===== config.mk =====
export PLATFORM = ihp-sg13g2
export DESIGN_NAME = stdout_tx_sched_flat
export DESIGN_NICKNAME = d
export VERILOG_FILES = /design/src/rtl/verifuck_pkg.sv /design/src/rtl/stdout_tx_sched_if.sv /design/src/rtl/sync_fifo.sv /design/src/rtl/stdout_tx_sched.sv /design/src/flat_wrapper.sv
export SDC_FILE = /design/constraint.sdc
export NUM_CORES = 1
export LEC_CHECK = 0
export ABC_AREA = 0
export BUFFER_PORTS_ARGS = -buffer_cell sg13g2_buf_2
export CORE_MARGIN = 20
export CORE_UTILIZATION = 50
export DETAILED_ROUTE_END_ITERATION = 7
export PLACE_DENSITY = 0.73
export SETUP_SLACK_MARGIN = 0.5
export SLEW_MARGIN = 20
export SYNTH_ARGS = -nofsm -noshare
export SYNTH_HDL_FRONTEND = slang
export SYNTH_SLANG_ARGS = --single-unit

===== constraint.sdc =====
create_clock -name clk -period 2 [get_ports clk]
set_clock_uncertainty 0.15 [all_clocks]
set_input_delay 0.1 -clock clk [delete_from_list [all_inputs] [get_ports clk]]
set_output_delay 0.1 -clock clk [all_outputs]
set_load 0.005 [all_outputs]

===== src/rtl/verifuck_pkg.sv =====
// Shared definitions for the BF processor I/O path: byte width, TX FSM state
// encoding and a parameter sanity check used at elaboration time.
package verifuck_pkg;

    localparam int BYTE_W = 8;

    typedef enum logic [1:0] {
        IDLE      = 2'd0,
        START     = 2'd1,
        WAIT_BUSY = 2'd2,
        WAIT_DONE = 2'd3
    } tx_state_t;

    // Depth must be a power of two >= 4, the start strobe at least one cycle
    // long, and the halt margin must leave at least one usable slot.
    function automatic bit params_legal(input int depth, input int hold, input int margin);
        return (depth >= 4) && ((depth & (depth - 1)) == 0) &&
               (hold >= 1) && (margin >= 1) && (margin <= depth - 1);
    endfunction

endpackage


===== src/rtl/stdout_tx_sched_if.sv =====
// Processor-stdout and uart_tx handshake signals seen by the TX scheduler.
interface stdout_tx_sched_if;
    import verifuck_pkg::*;

    logic [BYTE_W-1:0] stdout;
    logic              stdout_en;
    logic              cpu_en;
    logic [BYTE_W-1:0] uart_data;
    logic              uart_start;
    logic              uart_ready;

    // The scheduler side.
    modport slave (
        input  stdout, stdout_en, uart_ready,
        output cpu_en, uart_data, uart_start
    );

    // The processor/UART environment side.
    modport master (
        output stdout, stdout_en, uart_ready,
        input  cpu_en, uart_data, uart_start
    );

endinterface


===== src/rtl/sync_fifo.sv =====
// Single-clock FIFO with a combinational head read. A push into a full FIFO
// is accepted when a pop happens in the same cycle.
module sync_fifo #(
    parameter int WIDTH = 8,
    parameter int DEPTH = 16
) (
    input  logic                     clk,
    input  logic                     reset,
    input  logic                     push,
    input  logic                     pop,
    input  logic [WIDTH-1:0]         wdata,
    output logic [WIDTH-1:0]         rdata,
    output logic [$clog2(DEPTH):0]   count,
    output logic                     full,
    output logic                     empty
);
    localparam int AW = $clog2(DEPTH);

    logic [WIDTH-1:0] mem [DEPTH];
    logic [AW-1:0]    head_reg;
    logic [AW-1:0]    tail_reg;
    logic [AW:0]      count_reg;
    logic             wr_en;
    logic             rd_en;

    assign full  = (count_reg == (AW+1)'(DEPTH));
    assign empty = (count_reg == '0);
    assign rd_en = pop & ~empty;
    assign wr_en = push & (~full | rd_en);
    assign rdata = mem[head_reg];
    assign count = count_reg;

    // Storage write; contents need no reset since occupancy gates every read.
    always_ff @(posedge clk) begin
        if (wr_en) begin
            mem[tail_reg] <= wdata;
        end
    end

    // Pointers wrap naturally at DEPTH (power of two); occupancy tracks push/pop.
    always_ff @(posedge clk) begin
        if (reset) begin
            head_reg  <= '0;
            tail_reg  <= '0;
            count_reg <= '0;
        end else begin
            if (wr_en) tail_reg <= tail_reg + AW'(1);
            if (rd_en) head_reg <= head_reg + AW'(1);
            case ({wr_en, rd_en})
                2'b10:   count_reg <= count_reg + (AW+1)'(1);
                2'b01:   count_reg <= count_reg - (AW+1)'(1);
                default: count_reg <= count_reg;
            endcase
        end
    end

endmodule


===== src/rtl/stdout_tx_sched.sv =====
// Buffers bytes from the processor's stdout port and feeds them one at a time
// to uart_tx, halting the processor only when the buffer is nearly full.
module stdout_tx_sched
    import verifuck_pkg::*;
#(
    parameter int DEPTH       = 16,
    parameter int START_HOLD  = 2,
    parameter int HALT_MARGIN = 2
) (
    input  logic                   clk,
    input  logic                   reset,
    stdout_tx_sched_if.slave       bus,
    output logic [$clog2(DEPTH):0] fifo_count,
    output logic                   overflow
);
    localparam int CW = $clog2(DEPTH) + 1;
    localparam int FW = CW + 1;
    localparam int HW = (START_HOLD > 1) ? $clog2(START_HOLD) : 1;

    localparam logic [1:0] ST_IDLE      = IDLE;
    localparam logic [1:0] ST_START     = START;
    localparam logic [1:0] ST_WAIT_BUSY = WAIT_BUSY;
    localparam logic [1:0] ST_WAIT_DONE = WAIT_DONE;

    if (!params_legal(DEPTH, START_HOLD, HALT_MARGIN)) begin : g_bad_params
        $error("stdout_tx_sched: illegal DEPTH/START_HOLD/HALT_MARGIN combination");
    end

    logic              en_prev_reg;
    logic              cpu_en_reg;
    logic              overflow_reg;
    logic [1:0]        state_reg;
    logic              start_reg;
    logic [BYTE_W-1:0] data_reg;
    logic [HW-1:0]     hold_reg;

    logic              push_req;
    logic              pop;
    logic              push_ok;
    logic              fifo_full;
    logic              fifo_empty;
    logic [BYTE_W-1:0] head_data;
    logic [CW-1:0]     count_now;
    logic [CW-1:0]     count_next;
    logic [FW-1:0]     free_next;

    // Only the rising edge of the stdout_en level is a byte.
    assign push_req = bus.stdout_en & ~en_prev_reg;
    assign pop      = (state_reg == ST_IDLE) & ~fifo_empty & bus.uart_ready;
    assign push_ok  = push_req & (~fifo_full | pop);

    sync_fifo #(
        .WIDTH (BYTE_W),
        .DEPTH (DEPTH)
    ) u_fifo (
        .clk   (clk),
        .reset (reset),
        .push  (push_req),
        .pop   (pop),
        .wdata (bus.stdout),
        .rdata (head_data),
        .count (count_now),
        .full  (fifo_full),
        .empty (fifo_empty)
    );

    // Occupancy after this edge, so cpu_en reacts in the same cycle as the push.
    always_comb begin
        count_next = count_now;
        case ({push_ok, pop})
            2'b10:   count_next = count_now + CW'(1);
            2'b01:   count_next = count_now - CW'(1);
            default: count_next = count_now;
        endcase
        free_next = FW'(DEPTH) - {1'b0, count_next};
    end

    // Edge detect history, processor backpressure and sticky overflow flag.
    always_ff @(posedge clk) begin
        if (reset) begin
            en_prev_reg  <= 1'b0;
            cpu_en_reg   <= 1'b0;
            overflow_reg <= 1'b0;
        end else begin
            en_prev_reg <= bus.stdout_en;
            cpu_en_reg  <= (free_next > FW'(HALT_MARGIN));
            if (push_req && !push_ok) begin
                overflow_reg <= 1'b1;
            end
        end
    end

    // TX sequencer: launch a byte, stretch the start strobe, then follow
    // uart_ready through busy and back to idle before launching the next.
    always_ff @(posedge clk) begin
        if (reset) begin
            state_reg <= ST_IDLE;
            start_reg <= 1'b0;
            data_reg  <= '0;
            hold_reg  <= '0;
        end else begin
            case (state_reg)
                ST_IDLE: begin
                    if (pop) begin
                        data_reg  <= head_data;
                        start_reg <= 1'b1;
                        hold_reg  <= HW'(START_HOLD - 1);
                        state_reg <= ST_START;
                    end
                end
                ST_START: begin
                    if (hold_reg != '0) begin
                        hold_reg <= hold_reg - HW'(1);
                    end else begin
                        start_reg <= 1'b0;
                        state_reg <= bus.uart_ready ? ST_WAIT_BUSY : ST_WAIT_DONE;
                    end
                end
                ST_WAIT_BUSY: begin
                    if (!bus.uart_ready) state_reg <= ST_WAIT_DONE;
                end
                ST_WAIT_DONE: begin
                    if (bus.uart_ready) state_reg <= ST_IDLE;
                end
                default: state_reg <= ST_IDLE;
            endcase
        end
    end

    assign bus.cpu_en     = cpu_en_reg;
    assign bus.uart_start = start_reg;
    assign bus.uart_data  = data_reg;
    assign fifo_count     = count_now;
    assign overflow       = overflow_reg;

endmodule


===== src/flat_wrapper.sv =====
// flat-port wrapper written by rule: the top's interface ports become plain ports
module stdout_tx_sched_flat import verifuck_pkg::*;
#(
    parameter int DEPTH       = 16,
    parameter int START_HOLD  = 2,
    parameter int HALT_MARGIN = 2
)
  (clk, reset, fifo_count, overflow, bus_stdout, bus_stdout_en, bus_uart_ready, bus_cpu_en, bus_uart_data, bus_uart_start);
  stdout_tx_sched_if bus_i ();
  input  logic clk;
  input  logic reset;
  output logic [$clog2(DEPTH):0] fifo_count;
  output logic overflow;
  input wire logic [$bits(bus_i.stdout)-1:0] bus_stdout;
  input wire logic [$bits(bus_i.stdout_en)-1:0] bus_stdout_en;
  input wire logic [$bits(bus_i.uart_ready)-1:0] bus_uart_ready;
  output wire logic [$bits(bus_i.cpu_en)-1:0] bus_cpu_en;
  output wire logic [$bits(bus_i.uart_data)-1:0] bus_uart_data;
  output wire logic [$bits(bus_i.uart_start)-1:0] bus_uart_start;
  assign bus_i.stdout = bus_stdout;
  assign bus_i.stdout_en = bus_stdout_en;
  assign bus_i.uart_ready = bus_uart_ready;
  assign bus_cpu_en = bus_i.cpu_en;
  assign bus_uart_data = bus_i.uart_data;
  assign bus_uart_start = bus_i.uart_start;
  stdout_tx_sched #(.DEPTH(DEPTH), .START_HOLD(START_HOLD), .HALT_MARGIN(HALT_MARGIN)) u_core (.clk(clk), .reset(reset), .bus(bus_i), .fifo_count(fifo_count), .overflow(overflow));
endmodule

==> Word level (Yosys, flattened, before mapping) <==
Memory sizes are Yosys's and may differ from the RTL's. A register that Yosys moved wholly into a read port is not among the register bits.
Cells that the tools add are included.
{ "word_totals": {"regBits": 20, "mem_bits_rw": 128, "inputBits": 12, "output_inout_bits": 16, "wordCells": 65, "memories": 1} }
{ "mem_list": {"columns": ["name", "depth", "word_bits", "rd", "rd_clocked_by_memory_dff", "write_ports", "line_no", "source"], "rows": [
  ["u_core.u_fifo.mem", 16, 8, 1, 1, 1, "sync_fifo.sv:19", "logic [WIDTH-1:0] mem [DEPTH];"]
]} }
{ "op_classes": {"add_sub_neg": 6, "n_lt_le_gt_ge": 1, "eq_ne": 12, "n_mux": 15, "bitwise": 11, "n_reduce_logical": 10} }
{ "op_table": {"columns": ["op", "n"], "rows": [
  ["one-hot mux 5 bit (2 select lines)", 2],
  ["adder 4 x 1 -> 4 bit, second input constant", 2],
  ["equality test 2 bit, second input constant", 4],
  ["two-way mux 2 bit", 4],
  ["one-hot mux 2 bit (4 select lines)", 1],
  ["bitwise AND 1 bit", 6],
  ["equality test 2 x 1 -> 1 bit, second input constant", 3],
  ["greater-than comparator 6 x 2 -> 1 bit, second input constant", 1],
  ["two-way mux 1 bit", 6],
  ["inequality test 2 bit, second input constant", 3],
  ["subtractor 5 x 5 -> 6 bit, first input constant", 1],
  ["adder 5 x 1 -> 5 bit, second input constant", 1],
  ["equality test 5 bit, second input constant", 1],
  ["logical NOT 5 bit", 1],
  ["subtractor 5 x 1 -> 5 bit, second input constant", 1],
  ["one-hot mux 1 bit (2 select lines)", 2],
  ["AND reduction 2 bit", 2],
  ["AND reduction 4 bit", 1],
  ["nonzero test 2 bit", 2],
  ["inverter 1 bit", 3],
  ["AND reduction 3 bit", 1],
  ["logical NOT 2 bit", 1],
  ["inequality test 2 x 1 -> 1 bit, second input constant", 1],
  ["OR 1 bit", 2],
  ["other kinds (3)", 3]
]} }

==> Longest topological paths before layout <==
Gate-level depths: netlist of run 1.
{ "depth": {"ltp_word": 10, "depth_mapped": 10} }

==> Hierarchy <==
From an unflattened synthesis of run 1, not the netlist that was laid out.
{ "hier_totals": {"cells_unflattened": 543, "area_unflattened_um2": 13880.1} }
{ "modules_own_cells": {"columns": ["mod", "n_inst", "cells_per_inst", "area_per_inst_um2", "seq_area_each_um2"], "rows": [
  ["sync_fifo", 1, 466, 12602.7, 7103.4],
  ["stdout_tx_sched", 1, 77, 1277.3, 734.8]
]} }

==> Worst setup path before layout of run 1 <==
Ideal clock, no wire load.
{ "synth_path": {"path_type": "reg-to-reg", "start": "register u_core.u_fifo.count_reg[0], in the netlist u_core.u_fifo.count[0]", "end": "memory u_core.u_fifo.mem[15][0]", "setup_time_ns": 0.122, "t_arrival_ns": 1.202, "setup_slack_ns": 0.526, "stages_incl_launch_ff": 11, "path_buffers": 4, "cell_sequence": "dfrbpq_1 > buf_8 > nor4_2 > and2_1 > buf_2 > a21oi_2 > and2_1 > buf_8 > nand4_1 > buf_8 > mux2_1"} }
{ "synth_between": {"elab_chain_len": 9, "elab_cells_between_ends": 11} }
{ "synth_lines": {"columns": ["item", "line_no", "source"], "rows": [
  ["start, declared", "sync_fifo.sv:22", "logic [AW:0] count_reg;"],
  ["start signal, assigned", "sync_fifo.sv:50", "2'b10: count_reg <= count_reg + (AW+1)'(1);"],
  ["start signal, assigned", "sync_fifo.sv:51", "2'b01: count_reg <= count_reg - (AW+1)'(1);"],
  ["start signal, assigned", "sync_fifo.sv:52", "default: count_reg <= count_reg;"],
  ["logical NOT 5 bit", "sync_fifo.sv:27", "assign empty = (count_reg == '0);"],
  ["inverter 1 bit", "sync_fifo.sv:28, stdout_tx_sched.sv:49", null],
  ["bitwise AND 1 bit (2 in series)", "stdout_tx_sched.sv:49", "assign pop = (state_reg == ST_IDLE) & ~fifo_empty & bus.uart_ready;"],
  ["bitwise AND 1 bit", "sync_fifo.sv:28", "assign rd_en = pop & ~empty;"],
  ["OR 1 bit *", "sync_fifo.sv:29", "assign wr_en = push & (~full | rd_en);"],
  ["bitwise AND 1 bit *", "sync_fifo.sv:29", null],
  ["two-way mux 1 bit *", "sync_fifo.sv:35", "if (wr_en) begin"],
  ["two-way mux 1 bit (not written as such) *", "sync_fifo.sv:36", "mem[tail_reg] <= wdata;"],
  ["end, declared", "sync_fifo.sv:19", null]
]} }
Every way passes the cells marked *; elsewhere a longest branch is shown, timed or not.

==> Worst setup path in the final report of run 1 <==
{ "layout_path": {"start": "register u_core.u_fifo.count_reg[0], in the netlist u_core.u_fifo.count[0]", "end": "register u_core.cpu_en_reg, in the netlist u_core.bus.cpu_en"} }
{ "layout_between": {"elab_chain_len": 10, "elab_cells_between_ends": 15} }
{ "layout_lines": {"columns": ["item", "line_no", "source"], "rows": [
  ["logical NOT 5 bit", "sync_fifo.sv:27", null],
  ["inverter 1 bit", "stdout_tx_sched.sv:49", null],
  ["bitwise AND 1 bit (2 in series)", "stdout_tx_sched.sv:49", null],
  ["OR 1 bit", "stdout_tx_sched.sv:50", "assign push_ok = push_req & (~fifo_full | pop);"],
  ["bitwise AND 1 bit", "stdout_tx_sched.sv:50", null],
  ["equality test 2 x 1 -> 1 bit / equality test 2 bit (equally long branches)", "stdout_tx_sched.sv:70", "case ({push_ok, pop})"],
  ["one-hot mux 5 bit (2 select lines) *", "stdout_tx_sched.sv:70", null],
  ["subtractor 5 x 5 -> 6 bit *", "stdout_tx_sched.sv:75", "free_next = FW'(DEPTH) - {1'b0, count_next};"],
  ["greater-than comparator 6 x 2 -> 1 bit *", "stdout_tx_sched.sv:86", "cpu_en_reg <= (free_next > FW'(HALT_MARGIN));"],
  ["end signal, assigned", "stdout_tx_sched.sv:86", null],
  ["end, declared", "stdout_tx_sched.sv:30", "logic cpu_en_reg;"]
]} }
Marks and branches as above.
A chain may end at the register's enable or synchronous reset.

==> results of run 1 <==
## cell families (layout without fill, tap and decap cells)
family                 after synthesis  count (layout)
flip-flops                         156             156
buffers and inverters               63             177
AO/OA/AOI/OAI                       51              51
other                                1             156
multiplexers                       161             161
AND/OR/NAND/NOR                    100             100
XOR/XNOR                             8               8
## power groups by stage
stage	logic (mW)	registers [mW]	clock network (mW)
after floorplan	0.773	4.70	0
after global placement	0.895	4.75	0
after detailed placement	0.904	4.76	0
after CTS	0.955	4.73	3.46
after global routing	1.12	4.74	3.60
final	1.04	4.72	3.43
## worst register-to-register path: cells and delay by family (launching register included)
family                 cells  stage delay (ns)
DFF                        1             0.20
and+or+nand+nor            4             0.46
AOI/OAI and AO/OA          2             0.21
buffers and inverters      3             0.32
## layer usage
| metal | GRT usage | vias to the layer above | wire length, um |
|---|---|---|---|
| Metal5 | 0 | - | 0 |
| Metal4 | 0 | 0 | 522 |
| Metal3 | 0.116 | 95 | 9830 |
| Metal2 | 0.197 | 2213 | 12900 |
| Metal1 | - | 2490 | - |
## worst max path at each step
stage	cells past startpoint	from	to
4_1_cts	8	u_core.u_fifo.count[0]$_SDFFE_PP0P_	u_core.u_fifo.mem[8][6]$_DFFE_PP_
5_1_grt	9	u_core.state_reg[1]$_SDFFE_PP0P_	u_core.bus.cpu_en$_SDFF_PP0_
3_3_place_gp	6	u_core.u_fifo.count[1]$_SDFFE_PP0P_	u_core.u_fifo.mem[11][4]$_DFFE_PP_
2_1_floorplan	10	u_core.u_fifo.count[0]$_SDFFE_PP0P_	u_core.u_fifo.mem[15][0]$_DFFE_PP_
3_5_place_dp	6	u_core.u_fifo.count[1]$_SDFFE_PP0P_	u_core.u_fifo.mem[15][0]$_DFFE_PP_
6_report	9	u_core.u_fifo.count[0]$_SDFFE_PP0P_	u_core.bus.cpu_en$_SDFF_PP0_
## what timing repair did
item	4_1_cts	5_1_grt
setup endpoints to repair	137	142
pin swaps	12	9
hold buffers	12	0
hold endpoints to repair	94	0
setup buffers	18	16
resized for setup	24	29
## layout by cell type, fill, tap and decap left out, drive strengths merged
master	instances
o21ai	3
and4	1
buf	158
and2	13
nor2	32
nand3b	3
nand2b	6
inv	7
mux2	129
a221oi	5
and3	1
nor3	5
dfrbpq	156
mux4	32
a21o	2
nor2b	13
a21oi	24
tiehi	156
nand2	9
nor4	3
dlygate4sd3	12
or4	1
nand4	4
nand3	7
xor2	5
a22oi	17
xnor2	3
or3	2
## cell type report
class | instances | share of cell area
tie | 156 | 0.0672
multi-input combinational | 320 | 0.306
timing repair buffer | 121 | 0.0803
sequential | 156 | 0.454
inverter | 3 | 0.000970
clock inverter | 4 | 0.00129
clock buffer | 49 | 0.0893
## per-stage QoR
step / hold slack, ns / power [mW] / worst slack [ns] / area [um2] / instances
global route: 0.101 / 9.47 / 0.429 / 16800 / 809
detailed placement: 0.105 / 5.66 / 0.0715 / 14500 / 710
CTS: 0.0826 / 9.14 / 0.505 / 16600 / 793
finish: 0.100 / 9.20 / 0.526 / 16800 / 809
floorplan: 0.0401 / 5.48 / 0.526 / 14600 / 695
global placement: 0.103 / 5.64 / 0.125 / 14500 / 710
==> impl_results.md, run 1 <==
* CTS tree: done
* Gpl congestion at 0.486
* Switching part of the total power at 0.172
* Crit-path cells: nor4_2 > buf_2 > buf_1 > and2_1 > or4_1 > a221oi_1 > buf_2 > nor2b_1 > a221oi_1
* Worst reg2reg startpoint: u_core.u_fifo.count[0]$_SDFFE_PP0P_
* Final HPWL DP at between 15000 and 20000 um
* Max-slew violations at 0
* First-pass GRT wire length at 36100 um
* Longest Clk Path Bufs at 3
* Detailed Routing Iterations Pass 1 at 5
* # clock sinks at 156
* Clk pwr share at 0.373
* Compound-gate portion of the synthesized area at 0.0397
* Synth top area share at 0.569
* Root buf cell: buf_8
* Max reg flops at 128
* Synth Warn # at 1
* Family with the most delay on the worst path: simple AND/OR/NAND/NOR gates
* PwrDens at 546 mW/mm2
* Hold Path Sink: u_core.bus.uart_start$_SDFFE_PP0P_
* Multi-input gate area at a little over 0.005 mm2
* RSZ-0062 raised after global routing: true
* Vias in the first global route at 5097
* Worst-Skew Late Latency at 0.37 ns
* Die footprint at 0.0416 mm2
* Min Tclk post-route at 1.47 ns
* Fin crit share at 0.737
* Io pins at 28
* Mapped Cells at 540
* Fillers at ~1200
* WL/cell at 28.8 um
* Data arrival time of the critical path at 1.55 ns
* Largest net degree at the start of global routing at 17
* Via density at 5.93
* CTS H-tree lvls at 5
* Max-fanout violation count at 1
* Worst Path Buf+Inv at 3
* Mapped Area at 0.0134 mm2
* N_diodes at 0
* Reg-to-reg slack, setup at 0.53 ns
* Switching power at 1.58 mW
* Cell taking the most area after synthesis: dfrbpq_1
* Initial core utilization at 0.517
* Slew @ Worst Pin at 0.418 ns
* DRT antenna net count at 0
* Outcome: complete, but fails checks
* CORE AREA at ~0.026 mm2
* Worst rel slew slack at 0.833
* Worst hold start: reset
* Top_reg_cell synth: dfrbpq_1
* Top post-synthesis cells by area: dfrbpq_1, mux2_1, mux4_1, nor2_1, buf_1
* Die X at slightly above 200 um
* Failing checks: fanout limit
* GRT overflow at 0
* Reg2Reg Capture Point: u_core.bus.cpu_en$_SDFF_PP0_
* CP startpoint kind: flop
* Clk pin slew, worst setup/hold paths at 0.02 ns
* Area grow syn2layout at 25.4%
* Comb pwr share at 0.113
* Power Internal at 7.62 mW
* Sequential area share after synthesis at 0.569
* Mux cell area share after synthesis at 0.265
* Reg area at 0.00765 mm2
* Fin. Hold Viols at 0
* Ratio of cells with drive above 1 in the final layout at 0.164
* Most frequent cell after synthesis: dfrbpq_1
* Die span in y at 204 um
* CP Capture Type: flop
* CP max stage delay at approximately 0.20 ns
* XOR/XNOR share of the synthesized area at 0.00865
* Cell variety after synth at 34
* Setup Viol. Count Final at 0
* Tightest Hold Check Type: in2reg
* Initial antenna violation count at 0
* DR iter-0 viols at 231
* Routed WL at 23300 um
* Setup TNS at 0 ns
* #FFs+latches synth at 156
* Synth Area per Inst at ~25 um2
* Max Freq at 0.679 GHz
* Final core occ at 0.648
* MaxCap Viol Count at 0
* Global Route Usage Sum at 0.0760
* Crit Path Category: reg2reg
* Main combinational cell family by area after synthesis: multiplexers
* CTS buffer count at 49
* I/O Buffers at 27
* Leakage at 701 nW
* Path depth of the worst reg2reg path at 9
* Row cnt at 42
* Maximum VDD drop at 0.00485 V
* DRC errors left at 0
* Tapcells at 0
* Top cells by count, synth: dfrbpq_1, mux2_1, mux4_1
* Slowest cell on crit path: dfrbpq_2
* Via count at 4798
* Worst-path fanout max at 6
* Hold Path Depth at 3
* Simple-gate portion of the synthesized area at 0.0678
* Worst endpoint required time at 2.08 ns
* Sequential Power Share at 0.513
* Fin nets at 819
(Power assumes the default switching activity.)
==> run 2, diff against run 1 <==
--- a/config.mk
+++ b/config.mk
@@ -10,7 +10,7 @@
 export CORE_MARGIN = 20
 export CORE_UTILIZATION = 50
 export DETAILED_ROUTE_END_ITERATION = 7
-export PLACE_DENSITY = 0.73
+export PLACE_DENSITY = 0.76
 export SETUP_SLACK_MARGIN = 0.5
 export SLEW_MARGIN = 20
 export SYNTH_ARGS = -nofsm -noshare
==> constraint.sdc (replaced) <==
create_clock -name clk -period 1.3 [get_ports clk]
set_clock_uncertainty 0.15 [all_clocks]
set_input_delay 0.065 -clock clk [delete_from_list [all_inputs] [get_ports clk]]
set_output_delay 0.065 -clock clk [all_outputs]
set_load 0.005 [all_outputs]
==> run 2 against run 1 <==
Against the previous run:
- the run ends with hold timing, fanout limit, setup timing unresolved
- worst hold slack worse by 0.12 ns
- via count up 9.4%
- cell area rose by 8.1%
- final cell count grew 6.6%
- flip-flop and latch count did not move
- register-to-register slack got worse by 0.79 ns
- utilization increased by 5.3 points
- critical path type unchanged
==> impl_results.md, run 2 (synthesized netlist as in run 1, its figures left out) <==
* Global Route Usage Sum at 0.0806 (was 0.0760)
* Worst endpoint required time at 1.38 ns (was 2.08 ns)
* Longest Clk Path Bufs at 3 (unchanged)
* Max-slew violations at 0 (unchanged)
* I/O Buffers at 27 (unchanged)
* Io pins at 28 (unchanged)
* Hold Path Depth at 7 (was 3)
* Hold Path Sink: u_core.u_fifo.tail_reg[0]$_SDFFE_PP0P_ (was u_core.bus.uart_start$_SDFFE_PP0P_)
* Die span in y at 204 um (unchanged)
* CTS H-tree lvls at 5 (unchanged)
* Hold slack at -0.0182 ns (was 0.100 ns)
* Initial core utilization at 0.517 (unchanged)
* Worst rel slew slack at 0.886 (was 0.833)
* Commonest non-fill, non-tap cells in the layout: tiehi, dfrbpq_1, mux2_1, buf_8, buf_1 (was tiehi, dfrbpq_1, mux2_1, buf_1, buf_8)
* Via count at 5250 (was 4798)
* CP Capture Type: flop (unchanged)
* Fin. Hold Viols at 1 (was 0)
* Outcome: complete, but fails checks (unchanged)
* N_diodes at 0 (unchanged)
* Most used cell, CP: a221oi_1
* First-pass GRT wire length at 38000 um (was 36100 um)
* Worst Path Buf+Inv at 3 (unchanged)
* Fin crit share at 1.20 (was 0.737)
* Reg-to-reg slack, setup at -0.26 ns (was 0.53 ns)
* DR iter-0 viols at 349 (was 231)
* Crit-path cells: nor2_2 > buf_2 > buf_8 > buf_1 > a21oi_2 > nand3_1 > a221oi_1 > nor2b_1 > a221oi_1 (was nor4_2 > buf_2 > buf_1 > and2_1 > or4_1 > a221oi_1 > buf_2 > nor2b_1 > a221oi_1)
* Crit Path Category: reg2reg (unchanged)
* Path depth of the worst reg2reg path at 9 (unchanged)
* WL/cell at 31.1 um (was 28.8 um)
* Area grow syn2layout at 35.6% (was 25.4%)
* Reg2Reg Capture Point: u_core.bus.cpu_en$_SDFF_PP0_ (unchanged)
* Final core occ at 0.701 (was 0.648)
* MaxCap Viol Count at 0 (unchanged)
* Max reg flops at 128 (unchanged)
* Detailed Routing Iterations Pass 1 at 4 (was 5)
* Die X at 204 um (unchanged)
* Slowest cell on crit path: a221oi_1 (was dfrbpq_2)
* Place WS at -0.126 ns (was 0.0715 ns)
* # clock sinks at 156 (unchanged)
* Die footprint at 0.0416 mm2 (unchanged)
* Most common cell after layout, fill and taps aside: tiehi (unchanged)
* DRT antenna net count at 0 (unchanged)
* Final HPWL DP at 16900 um (was 15700 um)
* CP startpoint kind: flop (unchanged)
* Family with the most delay on the worst path: compound AO/OA/AOI/OAI gates (was simple AND/OR/NAND/NOR gates)
* Maximum VDD drop at 0.0206 V (was 0.00485 V)
* Routed WL at 26800 um (was 23300 um)
* GRT overflow at 0 (unchanged)
* Setup TNS at -16.10 ns (was 0 ns)
* Clk pin slew, worst setup/hold paths at 0.03 ns (was 0.02 ns)
* Cts hold-fix bufs at 11 (was 12)
* CTS tree: done (unchanged)
* Root buf cell: buf_8 (unchanged)
* Tightest Hold Check Type: in2reg (unchanged)
* RSZ-0062 raised after global routing: true (unchanged)
* Gpl congestion at 0.469 (was 0.486)
* Post-DP Area at 0.0153 mm2 (was 0.0145 mm2)
* Metal2 WL at 15000 um (was 12900 um)
* Slew @ Worst Pin at 0.285 ns (was 0.418 ns)
* Worst hold start: bus_stdout_en (was reset)
* Setup Viol. Count Final at 151 (was 0)
* Fin nets at 871 (was 819)
* Worst reg2reg startpoint: u_core.state_reg[1]$_SDFFE_PP0P_ (was u_core.u_fifo.count[0]$_SDFFE_PP0P_)
* Tapcells at 0 (unchanged)
* Vias in the first global route at 5314 (was 5097)
* CP max stage delay at 0.29 ns (was 0.20 ns)
* Via density at 6.09 (was 5.93)
* Final worst slack at -0.259 ns (was 0.526 ns)
* Total length of routed Metal4 wires at 935 um (was 522 um)
* Failing checks: hold timing, fanout limit, setup timing (was fanout limit)
* Max Freq at 0.641 GHz (was 0.679 GHz)
* Wire length on Metal3 at 10900 um (was 9830 um)
* Max layer used: Metal4 (unchanged)
* Data arrival time of the critical path at 1.64 ns (was 1.55 ns)
* Row cnt at 42 (unchanged)
* Ratio of cells with drive above 1 in the final layout at 0.239 (was 0.164)
* Leakage at 670 nW (was 701 nW)
* PwrDens at 816 mW/mm2 (was 546 mW/mm2)
* Final Instance Area at 0.0182 mm2 (was 0.0168 mm2)
* Largest net degree at the start of global routing at 17 (unchanged)
* CORE AREA at 0.0260 mm2 (unchanged)
* Initial antenna violation count at 0 (unchanged)
* CTS buffer count at 49 (unchanged)
* DRC errors left at 0 (unchanged)
* Min Tclk post-route at 1.56 ns (was 1.47 ns)
* Max-fanout violation count at 1 (unchanged)
* Worst-Skew Late Latency at 0.38 ns (was 0.37 ns)
* Worst-path fanout max at 5 (was 6)
## run 2: repair_timing
| action | 4_1_cts | 5_1_grt |
|---|---|---|
| gates cloned | 0 | 0 |
| endpoints found under the setup margin | 170 | 171 |
| hold endpoints to repair | 156 | 1 |
| resized for setup | 54 | 48 |
| setup buffers | 22 | 22 |
| pin swaps | 28 | 19 |
## run 2: metrics by stage
step / power (mW) / std cells / hold slack [ns]
2_1_floorplan: 8.47 / 695 / 0.00513
3_3_place_gp: 8.84 / 753 / 0.0982
3_5_place_dp: 8.88 / 753 / 0.111
4_1_cts: 14.5 / 840 / -0.0457
5_1_grt: 15.3 / 862 / -0.00750
6_report: 14.9 / 862 / -0.0182
## run 2: worst max-delay path by stage
stage | cells after the start | startpoint | to | slack (ns)
6_report | 9 | u_core.state_reg[1]$_SDFFE_PP0P_ | u_core.bus.cpu_en$_SDFF_PP0_ | -0.26
5_1_grt | 9 | u_core.state_reg[1]$_SDFFE_PP0P_ | u_core.bus.cpu_en$_SDFF_PP0_ | -0.33
4_1_cts | 7 | u_core.u_fifo.count[0]$_SDFFE_PP0P_ | u_core.u_fifo.mem[8][5]$_DFFE_PP_ | -0.10
3_5_place_dp | 7 | u_core.en_prev_reg$_SDFF_PP0_ | u_core.bus.cpu_en$_SDFF_PP0_ | -0.13
3_3_place_gp | 7 | u_core.en_prev_reg$_SDFF_PP0_ | u_core.bus.cpu_en$_SDFF_PP0_ | -0.10
2_1_floorplan | 10 | u_core.u_fifo.count[2]$_SDFFE_PP0P_ | u_core.u_fifo.mem[1][0]$_DFFE_PP_ | -0.14
## run 2: layout make-up
cell class / count / area, um2
inverter: 3 / 16.3
tie: 156 / 1130
fill: 996 / 7780
sequential: 156 / 7670
multi-input combinational: 320 / 5320
clock inverter: 4 / 21.8
clock buffer: 50 / 1510
timing repair buffer: 173 / 2530
## run 2: metal layers
layer / track usage / vias to the layer above
Metal1: - / 2592
Metal2: 0.209 / 2488
Metal3: 0.122 / 170
Metal4: 0.00106 / 0
Metal5: 0 / -
## run 2: worst min-delay path, cell delays in order
cell      delay [ns]
buf_2           0.06
nand2b_2        0.05
a21oi_2         0.05
buf_8           0.08
buf_8           0.07
xnor2_1         0.07
nor2_1          0.03
## run 2: power by group
part | switching (mW) | internal, mW
clock network | 1.64 | 3.67
registers | 0.173 | 7.10
logic | 0.851 | 1.43
==> run 3, diff against run 2 <==
--- a/config.mk
+++ b/config.mk
@@ -7,6 +7,7 @@
 export LEC_CHECK = 0
 export ABC_AREA = 0
 export BUFFER_PORTS_ARGS = -buffer_cell sg13g2_buf_2
+export CORE_ASPECT_RATIO = 2
 export CORE_MARGIN = 20
 export CORE_UTILIZATION = 50
 export DETAILED_ROUTE_END_ITERATION = 7
@@ -15,4 +16,5 @@
 export SLEW_MARGIN = 20
 export SYNTH_ARGS = -nofsm -noshare
 export SYNTH_HDL_FRONTEND = slang
+export SYNTH_HIERARCHICAL = 1
 export SYNTH_SLANG_ARGS = --single-unit
==> run 3 against run 2 <==
Against the previous run:
- the run ends with fanout limit, setup timing unresolved
- final cell count fell by 1.0%
- sequential share of layout area rose by 1.7 points
- clock power fell by 0.9%
- die area rose by 4.6%
- global-route usage fell by 0.27 points
- sequential power rose by 3.2%
- fmax fell by 13%
- routed wire length fell by 7.2%
- clock-buffer cell count did not move
- critical endpoint is now u_core/u_fifo/count[0]$_SDFFE_PP0P_
==> impl_results.md, run 3 <==
* Outcome: complete, but fails checks (unchanged)
* Failing checks: fanout limit, setup timing (was hold timing, fanout limit, setup timing)
* Mapped Cells at 543 (was 540)
* Fin nets at 866 (was 871)
* Worst endpoint required time at 1.40 ns (was 1.38 ns)
* Global Route Usage Sum at 0.0779 (was 0.0806)
* Synth top area share at 0.565 (was 0.569)
* Data arrival time of the critical path at 1.90 ns (was 1.64 ns)
* Synth Warn # at 5 (was 1)
* Largest net degree at the start of global routing at 17 (unchanged)
* CORE AREA at 0.0271 mm2 (was 0.0260 mm2)
* Leakage at 721 nW (was 670 nW)
* Tightest Hold Check Type: in2reg (unchanged)
* Path depth of the worst reg2reg path at 14 (was 9)
* Area grow syn2layout at 29.2% (was 35.6%)
* Initial antenna violation count at 0 (unchanged)
* Initial core utilization at 0.512 (was 0.517)
* DR iter-0 viols at 246 (was 349)
* Max-fanout violation count at 1 (unchanged)
* Worst rel slew slack at 0.874 (was 0.886)
* CP startpoint kind: flop (unchanged)
* Reg2Reg Capture Point: u_core/u_fifo/count[0]$_SDFFE_PP0P_ (was u_core.bus.cpu_en$_SDFF_PP0_)
* N_diodes at 0 (unchanged)
* Max reg flops at 128 (unchanged)
* Routed WL at 24900 um (was 26800 um)
* DRC errors left at 0 (unchanged)
* Final HPWL DP at 18500 um (was 16900 um)
* CP max stage delay at 0.21 ns (was 0.29 ns)
* Crit Path Category: reg2reg (unchanged)
* Tapcells at 0 (unchanged)
* MaxCap Viol Count at 0 (unchanged)
* Clk pin slew, worst setup/hold paths at 0.03 ns (about the same)
* Post-DP Area at 0.0157 mm2 (was 0.0153 mm2)
* Layout Cells excl Fill at 853 (was 862)
* Top post-synthesis cells by area: dfrbpq_1, mux2_1, mux4_1, nand2_1, buf_8 (was dfrbpq_1, mux2_1, mux4_1, nor2_1, buf_1)
* Final worst slack at -0.498 ns (was -0.259 ns)
* Sequential area share after synthesis at 0.565 (was 0.569)
* CP Capture Type: flop (unchanged)
* CTS H-tree lvls at 5 (unchanged)
* Crit-path cells: nor4_2 > nand2_2 > inv_2 > nand2b_1 > or3_1 > inv_8 > buf_1 > buf_16 > buf_2 > or2_1 > o21ai_1 > a21oi_1 > xnor2_1 > nor2_2 (was nor2_2 > buf_2 > buf_8 > buf_1 > a21oi_2 > nand3_1 > a221oi_1 > nor2b_1 > a221oi_1)
* CTS tree: done (unchanged)
* Top_reg_cell synth: dfrbpq_1 (unchanged)
* Worst-path fanout max at 5 (unchanged)
* Max Freq at 0.556 GHz (was 0.641 GHz)
* Most common cell after layout, fill and taps aside: tiehi (unchanged)
* DRT antenna net count at 0 (unchanged)
* Pwr Total at 14.3 mW (was 14.9 mW)
* Hold Path Sink: u_core/u_fifo/tail_reg[0]$_SDFFE_PP0P_ (was u_core.u_fifo.tail_reg[0]$_SDFFE_PP0P_)
* Reg-to-reg slack, setup at -0.50 ns (was -0.26 ns)
* Gpl congestion at 0.470 (was 0.469)
* Family with the most delay on the worst path: simple AND/OR/NAND/NOR gates (was compound AO/OA/AOI/OAI gates)
* Detailed Routing Iterations Pass 1 at 4 (unchanged)
* #FFs+latches synth at 160 (was 156)
* Die span in y at 276 um (was 204 um)
* Commonest non-fill, non-tap cells in the layout: tiehi, dfrbpq_1, mux2_1, buf_1, buf_8 (was tiehi, dfrbpq_1, mux2_1, buf_8, buf_1)
* Mapped Area at 0.0139 mm2 (was 0.0134 mm2)
* WL/cell at 29.2 um (was 31.1 um)
* Worst reg2reg startpoint: u_core/u_fifo/count[2]$_SDFFE_PP0P_ (was u_core.state_reg[1]$_SDFFE_PP0P_)
* Via count at 5063 (was 5250)
* Dpl cells at 758 (was 753)
* Top cells by count, synth: dfrbpq_1, mux2_1, mux4_1 (unchanged)
* Die footprint at 0.0435 mm2 (was 0.0416 mm2)
* I/O Buffers at 27 (unchanged)
* Slew @ Worst Pin at 0.317 ns (was 0.285 ns)
* Setup Viol. Count Final at 157 (was 151)
* Longest Clk Path Bufs at 3 (unchanged)
* Final Instance Area at 0.0179 mm2 (was 0.0182 mm2)
* RSZ-0062 raised after global routing: true (unchanged)
* Row cnt at 61 (was 42)
* Vias in the first global route at 5300 (was 5314)
* Hold Path Depth at 6 (was 7)
* Setup TNS at -60.34 ns (was -16.10 ns)
* Worst Path Buf+Inv at 5 (was 3)
* GRT overflow at 0 (unchanged)
* # clock sinks at 160 (was 156)
* Die X at 158 um (was 204 um)
* First-pass GRT wire length at 37700 um (was 38000 um)
* Place WS at -0.442 ns (was -0.126 ns)
* Worst hold start: bus_stdout_en (unchanged)
* Synth Area per Inst at 25.6 um2 (was 24.9 um2)
* Root buf cell: buf_8 (unchanged)
* Via density at 5.94 (was 6.09)
* Fin. Hold Viols at 0 (was 1)
* Io pins at 28 (unchanged)
* Cell variety after synth at 35 (was 34)
* Fin crit share at 1.38 (was 1.20)
* Max-slew violations at 0 (unchanged)
* Worst-Skew Late Latency at 0.37 ns (was 0.38 ns)
* Maximum VDD drop at 0.00911 V (was 0.0206 V)
* Most frequent cell after synthesis: dfrbpq_1 (unchanged)
* Cell taking the most area after synthesis: dfrbpq_1 (unchanged)
* PwrDens at 799 mW/mm2 (was 816 mW/mm2)
* Min Tclk post-route at 1.80 ns (was 1.56 ns)
* Ratio of cells with drive above 1 in the final layout at 0.210 (was 0.239)
* Slowest cell on crit path: nor4_2 (was a221oi_1)
* Fillers at 1203 (was 996)
* CTS buffer count at 49 (unchanged)
[run 3: layout make-up]
cell class                 instances  area [um2]  area share
sequential                       160        7860       0.438
multi-input combinational        314        5350       0.298
timing repair buffer             158        1980       0.110
clock buffer                      50        1510      0.0843
tie                              160        1160      0.0648
inverter                          11        76.2     0.00425
[run 3: per-layer routing]
layer,up-vias,GRT usage,routed length (um)
Metal2,2366,0.231,15800
Metal5,-,0,0
Metal3,121,0.0932,8210
Metal1,2576,-,-
Metal4,0,0.000915,924
[run 3: stage by stage]
| step | hold WS, ns | util |
|---|---|---|
| after global routing | 0.0181 | 0.661 |
| after CTS | -0.0584 | 0.650 |
| after detailed placement | 0.108 | 0.578 |
| final | 0.0241 | 0.661 |
| after floorplan | -0.0323 | - |
| after global placement | 0.0955 | 0.578 |
[run 3: tightest hold or removal path, stage by stage]
cell,delay (ns)
buf_2,0.06
nor2b_1,0.11
buf_1,0.11
nand2_2,0.04
xor2_1,0.07
nor2_1,0.04
[run 3: power by group]
part	switching (mW)	internal, mW
Combinational	0.717	0.844
Sequential	0.177	7.32
Clock	1.60	3.65
[run 3: worst max path at each step]
stage | from | endpoint | slack, ns | cells past startpoint
floorplan | u_core/u_fifo/count[1]$_SDFFE_PP0P_ | u_core/u_fifo/mem[13][0]$_DFFE_PP_ | -0.65 | 15
global placement | u_core/u_fifo/count[3]$_SDFFE_PP0P_ | u_core/u_fifo/count[4]$_SDFFE_PP0P_ | -0.39 | 11
detailed placement | u_core/u_fifo/count[2]$_SDFFE_PP0P_ | u_core/u_fifo/mem[3][0]$_DFFE_PP_ | -0.44 | 12
CTS | u_core/u_fifo/count[0]$_SDFFE_PP0P_ | u_core/u_fifo/mem[9][1]$_DFFE_PP_ | -0.45 | 12
global route | u_core/u_fifo/count[0]$_SDFFE_PP0P_ | u_core/u_fifo/mem[9][1]$_DFFE_PP_ | -0.60 | 12
finish | u_core/u_fifo/count[2]$_SDFFE_PP0P_ | u_core/u_fifo/count[0]$_SDFFE_PP0P_ | -0.50 | 14
[run 3: what timing repair did]
action	CTS	global route
gates cloned	0	0
gates resized for setup	28	32
hold buffers	11	1
setup buffers	21	12
pin swaps	10	11
endpoints found under the setup margin	175	176
endpoints found under the hold margin	153	2
[run 3: cell families after synthesis]
kind of cell    synth area share
xor+xnor                  0.0105
compound gates            0.0252
flops                      0.565
mux                        0.279
simple gates              0.0634
buf+inv                   0.0557
other cells              0.00105
